File: config.mk
export PLATFORM = ihp-sg13g2
export DESIGN_NAME = spi_fsm
export DESIGN_NICKNAME = d
export VERILOG_FILES = /design/src/rtl/spi_fsm.sv
export SDC_FILE = /design/constraint.sdc
export NUM_CORES = 1
export LEC_CHECK = 0
export BUFFER_PORTS_ARGS = -buffer_cell sg13g2_buf_4
export CORE_AREA = 22 22 85 88
export CTS_CLUSTER_DIAMETER = 40
export DETAILED_ROUTE_END_ITERATION = 12
export DIE_AREA = 0 0 107 110
export GPL_TIMING_DRIVEN = 0
export PLACE_DENSITY_LB_ADDON = 0.25
export SETUP_SLACK_MARGIN = 0.4
export SYNTH_ARGS = -nofsm -noshare
export SYNTH_HDL_FRONTEND = slang
export SYNTH_SLANG_ARGS = --single-unit
File: constraint.sdc
create_clock -name clk -period 1.5 [get_ports clk]
set_clock_uncertainty 0.2 [all_clocks]
set_input_delay 0.225 -clock clk [delete_from_list [all_inputs] [get_ports clk]]
set_output_delay 0.225 -clock clk [all_outputs]
set_load 0.02 [all_outputs]
File: src/rtl/spi_fsm.sv
// Transaction controller for the SPI slave datapath: decodes one address/RW byte
// then one data byte, and drives the shift-register load, memory write, address latch and MISO enable.
module spi_fsm #(
  parameter int width = 8,
  parameter int cntw  = 3
) (
  input  logic             clk,
  input  logic             rst_n,
  input  logic             cs_n,
  input  logic             sclk_rise,
  input  logic             sclk_fall,
  input  logic [width-1:0] sr_pout,
  output logic             sr_load,
  output logic             dm_we,
  output logic             addr_we,
  output logic [width-2:0] addr,
  output logic             rw,
  output logic             miso_oe,
  output logic             busy
);

  typedef enum logic [2:0] {
    IDLE,
    GET_ADDR,
    DECODE,
    READ_LOAD,
    READ_SHIFT,
    WRITE_GET,
    WRITE_COMMIT,
    DONE
  } state_t;

  localparam logic [cntw-1:0] lastBit = cntw'(width - 1);

  state_t          state;
  state_t          nextState;
  logic [cntw-1:0] bitCount;
  logic [cntw-1:0] nextCount;

  // Next-state and bit-counter logic; a high chip select overrides every other transition.
  always_comb begin
    nextState = state;
    nextCount = bitCount;
    if (cs_n) begin
      nextState = IDLE;
      nextCount = '0;
    end else begin
      case (state)
        IDLE: begin
          nextCount = '0;
          nextState = GET_ADDR;
        end
        GET_ADDR, WRITE_GET: begin
          if (sclk_rise) begin
            if (bitCount == lastBit) begin
              nextCount = '0;
              nextState = (state == GET_ADDR) ? DECODE : WRITE_COMMIT;
            end else begin
              nextCount = bitCount + 1'b1;
            end
          end
        end
        DECODE:       nextState = sr_pout[0] ? READ_LOAD : WRITE_GET;
        READ_LOAD:    nextState = READ_SHIFT;
        READ_SHIFT: begin
          if (sclk_fall) begin
            if (bitCount == lastBit) begin
              nextCount = '0;
              nextState = DONE;
            end else begin
              nextCount = bitCount + 1'b1;
            end
          end
        end
        WRITE_COMMIT: nextState = DONE;
        DONE:         nextState = DONE;
        default: begin
          nextState = IDLE;
          nextCount = '0;
        end
      endcase
    end
  end

  // Outputs are registered from the next state so they equal a Moore decode of the state register.
  always_ff @(posedge clk or negedge rst_n) begin
    if (!rst_n) begin
      state    <= IDLE;
      bitCount <= '0;
      addr     <= '0;
      rw       <= 1'b0;
      sr_load  <= 1'b0;
      dm_we    <= 1'b0;
      addr_we  <= 1'b0;
      miso_oe  <= 1'b0;
      busy     <= 1'b0;
    end else begin
      state    <= nextState;
      bitCount <= nextCount;
      if (state == DECODE) begin
        addr <= sr_pout[width-1:1];
        rw   <= sr_pout[0];
      end
      sr_load <= (nextState == READ_LOAD);
      dm_we   <= (nextState == WRITE_COMMIT);
      addr_we <= (nextState == DECODE);
      miso_oe <= (nextState == READ_SHIFT);
      busy    <= (nextState != IDLE);
    end
  end

endmodule

## Yosys cells after proc, flatten, opt, wreduce, memory -nomap -nowiden

Index checks and enable logic that the tools add are counted.

- Bits in registers: 19
- Bits in latches: 0
- Memory bits (writable): 0
- ROM bits: 0
- Input bits: 13
- Output and inout bits: 13
- Memories: 0

- $add $sub $neg: 1
- Multiply operators: 0
- Divide/modulo/power cells: 0
- Order comparisons: 0
- Equal/unequal tests: 14
- Shift-type cells: 0
- Mux-type cells: 13
- Bitwise operators: 0
- Reductions and logical operators: 6

Operator list:

| kind | count |
|---|---|
| 3-bit two-way mux | 11 |
| 3-bit == test (second input constant) | 7 |
| 3-bit case mux with 6 select lines | 1 |
| 3-bit by 2-bit == test with 1-bit output (second input constant) | 4 |
| 3-bit case mux with 3 select lines | 1 |
| 3-bit inequality test (second input constant) | 2 |
| 4-bit nonzero test | 1 |
| 2-bit OR reduction | 2 |
| 3-bit by 1-bit adder with 3-bit output (second input constant) | 1 |
| 3-bit by 1-bit == test with 1-bit output (second input constant) | 1 |
| 3-bit zero test | 1 |
| 3-bit AND reduction | 1 |
| 3-bit nonzero test | 1 |

## Depth between registers and ports, before layout

Gate-level depths: netlist of the first run.

- Depth in word-level cells: 7
- Depth in mapped cells: 7

## Least setup slack after synthesis of the first run

OpenSTA, ideal clock, no wires.

- Kind: input -> register
- From: input sclk_rise
- To: register sr_load
- Setup time: 120 ps
- Arrival time: 767 ps
- Required time: 1180 ps
- Setup slack: 413 ps
- Stages on the path: 6
- Cell sequence: nand4_1 -> nor3_1 -> or3_1 -> nand2_2 -> inv_2 -> and3_1

- Longest elaborated chain between the ends: 4

Ends and longest elaborated chain:

| element | RTL line | RTL |
|---|---|---|
| start: declaration | 10 | `input logic sclk_rise,` |
| 3-bit two-way mux | 54 | `if (sclk_rise) begin` |
| 3-bit case mux with 6 select lines | 48 | `case (state)` |
| 3-bit two-way mux | 44 | `if (cs_n) begin` |
| via nextState[1] | 36 | `state_t nextState;` |
| 3-bit by 2-bit == test with 1-bit output | 104 | `sr_load <= (nextState == READ_LOAD);` |
| end signal: assignment | 104 |  |
| end: declaration | 13 | `output logic sr_load,` |

The timed path passes the listed nets, and every way through them passes these cells.
A chain may end at the register's enable or synchronous reset.

## Worst setup path after layout of the first run

- From: register state[0]
- To: register sr_load

- Elaborated cells on any way between the ends: 18
- Those cells by class: eq/ne: 8; mux: 7; reduce/logical: 3

RTL lines:

| element | RTL line | RTL |
|---|---|---|
| start: declaration | 35 | `state_t state;` |
| start signal: assignment | 98 | `state <= nextState;` |
| 3-bit by 1-bit == test with 1-bit output / 3-bit == test (equally long branches) | 48 |  |
| 2-bit OR reduction (on tied branches) | -- |  |
| 3-bit case mux with 6 select lines (*) | 48 |  |
| 3-bit two-way mux (*) | 44 |  |
| via nextState[1] | 36 |  |
| 3-bit by 2-bit == test with 1-bit output (*) | 104 |  |

Mark *: on every way through the listed nets, which the timed path passes. The rest lies on a longest branch.

==> out/metrics.yaml, run 1 <==
port_buffers: 25
mostFrequentLayoutCell: "buf_4"
switching_power_uw: 139.0
hp-class: "input pin to flip-flop"
grt_use_total_pct: 3.486
via_count: 682
cp_max_fo: 6
leakage_uw: 0.1293
placeableCoreArea_um2: 4041
final_layout_size_suffix_gt1_share_pct: 44.35
cts_buffer_depth: 2
startpoint_type: "flip-flop"
setup_viol: 0
fmax_mhz: 845.2
first_pass_iters: 4
wirelength_um: 2939
antenna_found_initial: 0
ys_seq_area_share_pct: 61.51
dr_wl_metal4_um: 28
syn-cell-area_um2: 1513
clkLatencyLatePin_ns: 0.18
synth_seq_cells: 19
combPwrFrac_pct: 8.9
cts.sinks: 19
fin_nets: 138
hpwl_um: 2129
crit_arrival_ns: 1.05
cts_made_buffers: 5
syn-num-nets: 86
slew_violations: 0
fill_cells: 225
row_count: 17
cts_tree: "done"
vdd_drop_max_mv: 4.226
worstMarginPinSlew_ns: 0.2121
period_needed_ns: 1.183
switching_share_pct: 14.52
final_core_util_pct: 55.37
power_frac_clock_pct: 17.6
wirelength_metal2_um: 1626
area_delta_synth_final_pct: 47.84
grt_overflow_total: 0
setup_tns_ns: 0
via_per_inst: 5.500
path_clk_slew_ns: 0.06
grt_start_max_net_pins: 9
taps: 0
holdPathStages: 2
drv_fanout: 0
p_int_uw: 818.1
cts-root-buf: "buf_2"
antenna_left: 0
die_x_um: 107
yosysWarnings: 1
htree_levels: 2
final_cell_mix: "buf_4 (25), dfrbpq_1 (13), buf_1 (13)"
synth.distinct_cells: 23
finalHoldViolCount: 0
remaining_drc_errors: 0
synth_cells: 73
initial_utilization_pct: 37.45
routedWlPerCell_um: 23.70
required_ns: 1.37
max_slew_margin_pct: 91.54
grt_pass1_vias: 693
cp-end-kind: "flip-flop"
path_class: "flip-flop to flip-flop"
drtIter0Drc: 33
die_area_um2: 11770
seq_power_share_pct: 73.6
r2r_cells: 8
status: "complete, no violations"
die_y_um: 110
routabilityCongestion: 0.4808
grt_pass1_wl_um: 4334
diodes: 0
boundaryPins: 26
synthFlopType: "dfrbpq_1"
period_share_pct: 78.87
wl_metal3_um: 1284
avgSynthCellArea_um2: 20.73
timing.max_cap.violations: 0
powerDensity_nw_per_um2: 427.9
rsz0062_at_grt: "true"
[area by class of cell]
type,instances,area [um^2],share of cell area [%]
buffer,1,23.59,1.054
sequential,19,941.7,42.09
timing repair buffer,45,600.6,26.85
clock inverter,1,5.443,0.2433
multi-input combinational,45,575.2,25.71
inverter,8,45.36,2.028
clock buffer,5,45.36,2.028
[worst paths after layout]
check / start / to / slack, ns
worst max-delay path: state[0] / sr_load / 0.32
worst min-delay path: sr_pout[5] / addr[4] / 0.02
worst max register to register: state[0] / sr_load / 0.32
worst min register to register: rw / rw / 0.13
max in group asynchronous: rst_n / bitCount[0] / 0.66
min in group asynchronous: rst_n / addr[5] / 0.16
[layer usage]
metal	part of all wire (%)	up-vias	track usage [%]
Metal5	0	-	0
Metal4	0.95	0	0
Metal3	44	8	5.573
Metal2	55	303	8.701
Metal1	-	371	-
[registers in the layout (all words and copies together) (netlist names)]
signal and count:
state 3, sr_load 1, bitCount 3, rw 1, dm_we 1, miso_oe 1
addr_we 1, addr 7, busy 1
[cell families after synthesis]
group	after synthesis	synth area share, %
and+or+nand+nor	25	16.07
buffers and inverters	9	4.556
muxes	9	10.79
DFF	19	61.51
AOI/OAI and AO/OA	11	7.072
[synth_stat cells, drive strengths merged, types with 2 or more instances]
| master | n | share of area, % |
|---|---|---|
| nand4 | 2 | 1.4 |
| nand2b | 3 | 1.8 |
| nor3 | 5 | 3.5 |
| nor2b | 2 | 1.2 |
| dfrbpq | 19 | 62 |
| nand2 | 2 | 1.2 |
| mux2 | 9 | 11 |
| o21ai | 4 | 2.4 |
| a21oi | 5 | 3.0 |
| inv | 8 | 3.0 |
| nor2 | 5 | 2.4 |
[stage by stage]
stage                     setup WS (ns)  area, um^2  std cells  hold slack (ns)  total power, uW
after global placement           0.2704        1876         98           0.1111            780.6
after CTS                        0.2992        2094        116         0.008149            959.1
after floorplan                  0.4132        1513         73          0.08085            738.5
after detailed placement         0.1710        1905        102           0.1121            783.8
after global routing             0.2635        2237        124         0.003801            990.1
final                            0.3169        2237        124          0.02479            957.2
[critical path, cell delays in order (launching register included)]
cell	delay, ns
dfrbpq_2	0.19
buf_8	0.08
buf_16	0.07
nand2b_2	0.11
nor3_2	0.07
or3_1	0.12
nand2_2	0.08
inv_2	0.04
and3_1	0.11
[power groups by stage]
stage | Sequential (uW) | Combinational, uW | Clock (uW)
floorplan | 720 | 18.4 | 0
global placement | 714 | 66.9 | 0
detailed placement | 714 | 69.9 | 0
CTS | 703 | 80.4 | 176
global route | 703 | 91.5 | 195
finish | 704 | 84.9 | 168
[what timing repair did]
action                     CTS  global route
pin swaps                    3             7
gates resized for setup      8            13
setup buffers                7             7
hold endpoints to repair     2             1
setup endpoints to repair   17            17
hold buffers                 1             1
No activity file was read; power rests on OpenSTA's default activity.
==> inputs of run 2 (changes only) <==
==> constraint.sdc (replaced) <==
create_clock -name clk -period 1.1 [get_ports clk]
set_clock_uncertainty 0.2 [all_clocks]
set_input_delay 0.165 -clock clk [delete_from_list [all_inputs] [get_ports clk]]
set_output_delay 0.165 -clock clk [all_outputs]
set_load 0.02 [all_outputs]
==> out/metrics.yaml, run 2 (synthesis gave the netlist of run 1 again) <==
largest_reg_flops: 7
status: "finished with violations"
cp_top_family: "simple AND/OR/NAND/NOR gates"
hp-class: "input pin to flip-flop"
taps: 0
crit_path_top_delay_cell: "dfrbpq_2"
top_register: "addr"
fill_cells: 214
fmax_mhz: 800.7
startpoint: "state[0]"
fin_nets: 148
clkLatencyLatePin_ns: 0.20
row_count: 17
final_cell_mix: "buf_1 (25), dfrbpq_2 (17), buf_8 (16)"
r2r_cells: 7
r2r_end: "miso_oe"
grt_use_total_pct: 3.999
dp_worst_setup_slack_ns: -0.2446
startpoint_type: "flip-flop"
cp_max_fo: 5
cts_made_buffers: 5
final_layout_size_suffix_gt1_share_pct: 50.74
die_y_um: 110
first_pass_iters: 3
finalHoldViolCount: 11
cts-root-buf: "buf_2"
powerDensity_nw_per_um2: 557.8
leakage_uw: 0.1204
cp_num_cells: 7
grt_pass1_vias: 712
top_layer_used: "Metal4"
min_to: "state[2]"
boundaryPins: 26
cts_tree: "done"
initial_utilization_pct: 37.45
drtIter0Drc: 27
path_cells: "buf_8, buf_16, nand2b_1, a21oi_2, or3_1, buf_1, nor4_2"
die_area_um2: 11770
area_delta_synth_final_pct: 62.59
via_per_inst: 5.206
period_needed_ns: 1.249
placeableCoreArea_um2: 4041
path_buf_inv: 3
crit_arrival_ns: 1.10
via_count: 708
hpwl_um: 2149
drv_fanout: 0
remaining_drc_errors: 0
cp-end-kind: "flip-flop"
cpPeakStageDelay_ns: 0.21
worst-r2r-setup-slack_ns: -0.15
max_slew_margin_pct: 92.96
antenna_left: 0
htree_levels: 2
final_core_util_pct: 60.89
grt_overflow_total: 0
diodes: 0
dr_wl_metal4_um: 42
wirelength_metal2_um: 2048
path_clk_slew_ns: 0.07
mostFrequentLayoutCell: "buf_1"
wl_metal3_um: 1195
slew_violations: 0
cts.sinks: 19
rsz0062_at_grt: "true"
violations: "hold timing, setup timing"
port_buffers: 25
layout.area.seq_um2: 961.6
cts_buffer_depth: 2
routabilityCongestion: 0.4813
reg2reg_from: "state[0]"
timing.max_cap.violations: 0
holdPathStages: 2
grt_pass1_wl_um: 4824
grt_start_max_net_pins: 9
worstMarginPinSlew_ns: 0.1764
setup_viol: 17
die_x_um: 107
required_ns: 0.95
path_class: "flip-flop to flip-flop"
worst_slack_ns: -0.1490
holdWs_ns: -0.08344
hold_start: "cs_n"
period_share_pct: 113.5
vdd_drop_max_mv: 3.937
top_regs: "addr: 7 flops, bitCount: 3 flops, state: 3 flops"
wirelength_um: 3287
routedWlPerCell_um: 24.17
antenna_found_initial: 0
multi_input_area_um2: 575.2
==> run 2: worst max path at each step <==
stage	slack (ns)	to
finish	-0.15	miso_oe
global route	-0.20	miso_oe
CTS	-0.12	miso_oe
detailed placement	-0.24	sr_load
global placement	-0.08	sr_load
floorplan	0.04	sr_load
==> run 2: area by class of cell <==
type	instances	share of cell area [%]
clock buffers	7	2.434
flip-flops and latches	19	39.09
multi-input cells	45	23.38
repair buffers	55	32.01
clock inverters	1	0.2212
inverters	8	1.917
plain buffers	1	0.9587
==> run 2: power by group <==
group / internal (uW) / switching, uW
clock: 113 / 152
sequential: 958 / 10.2
combinational: 89.9 / 48.4
total: 1160 / 211
==> run 2: repair_timing <==
| action | 4_1_cts | 5_1_grt |
|---|---|---|
| endpoints found under the setup margin | 47 | 34 |
| pin swaps | 8 | 5 |
| setup buffers | 19 | 7 |
| gates resized for setup | 31 | 12 |
| hold endpoints to repair | 12 | 12 |
==> run 2: layer usage <==
metal / GRT usage (%) / up-vias
Metal1: - / 393
Metal2: 11.27 / 305
Metal3: 5.382 / 10
Metal4: 0 / 0
Metal5: 0 / -
==> run 2: per-stage QoR <==
step	area (um^2)	total power [uW]	TNS (ns)	instances
2_1_floorplan	1539	1009	0	73
3_3_place_gp	1901	1067	-0.5524	98
3_5_place_dp	1931	1072	-1.603	102
4_1_cts	2351	1368	-0.6883	129
5_1_grt	2460	1417	-1.926	136
6_report	2460	1372	-1.133	136
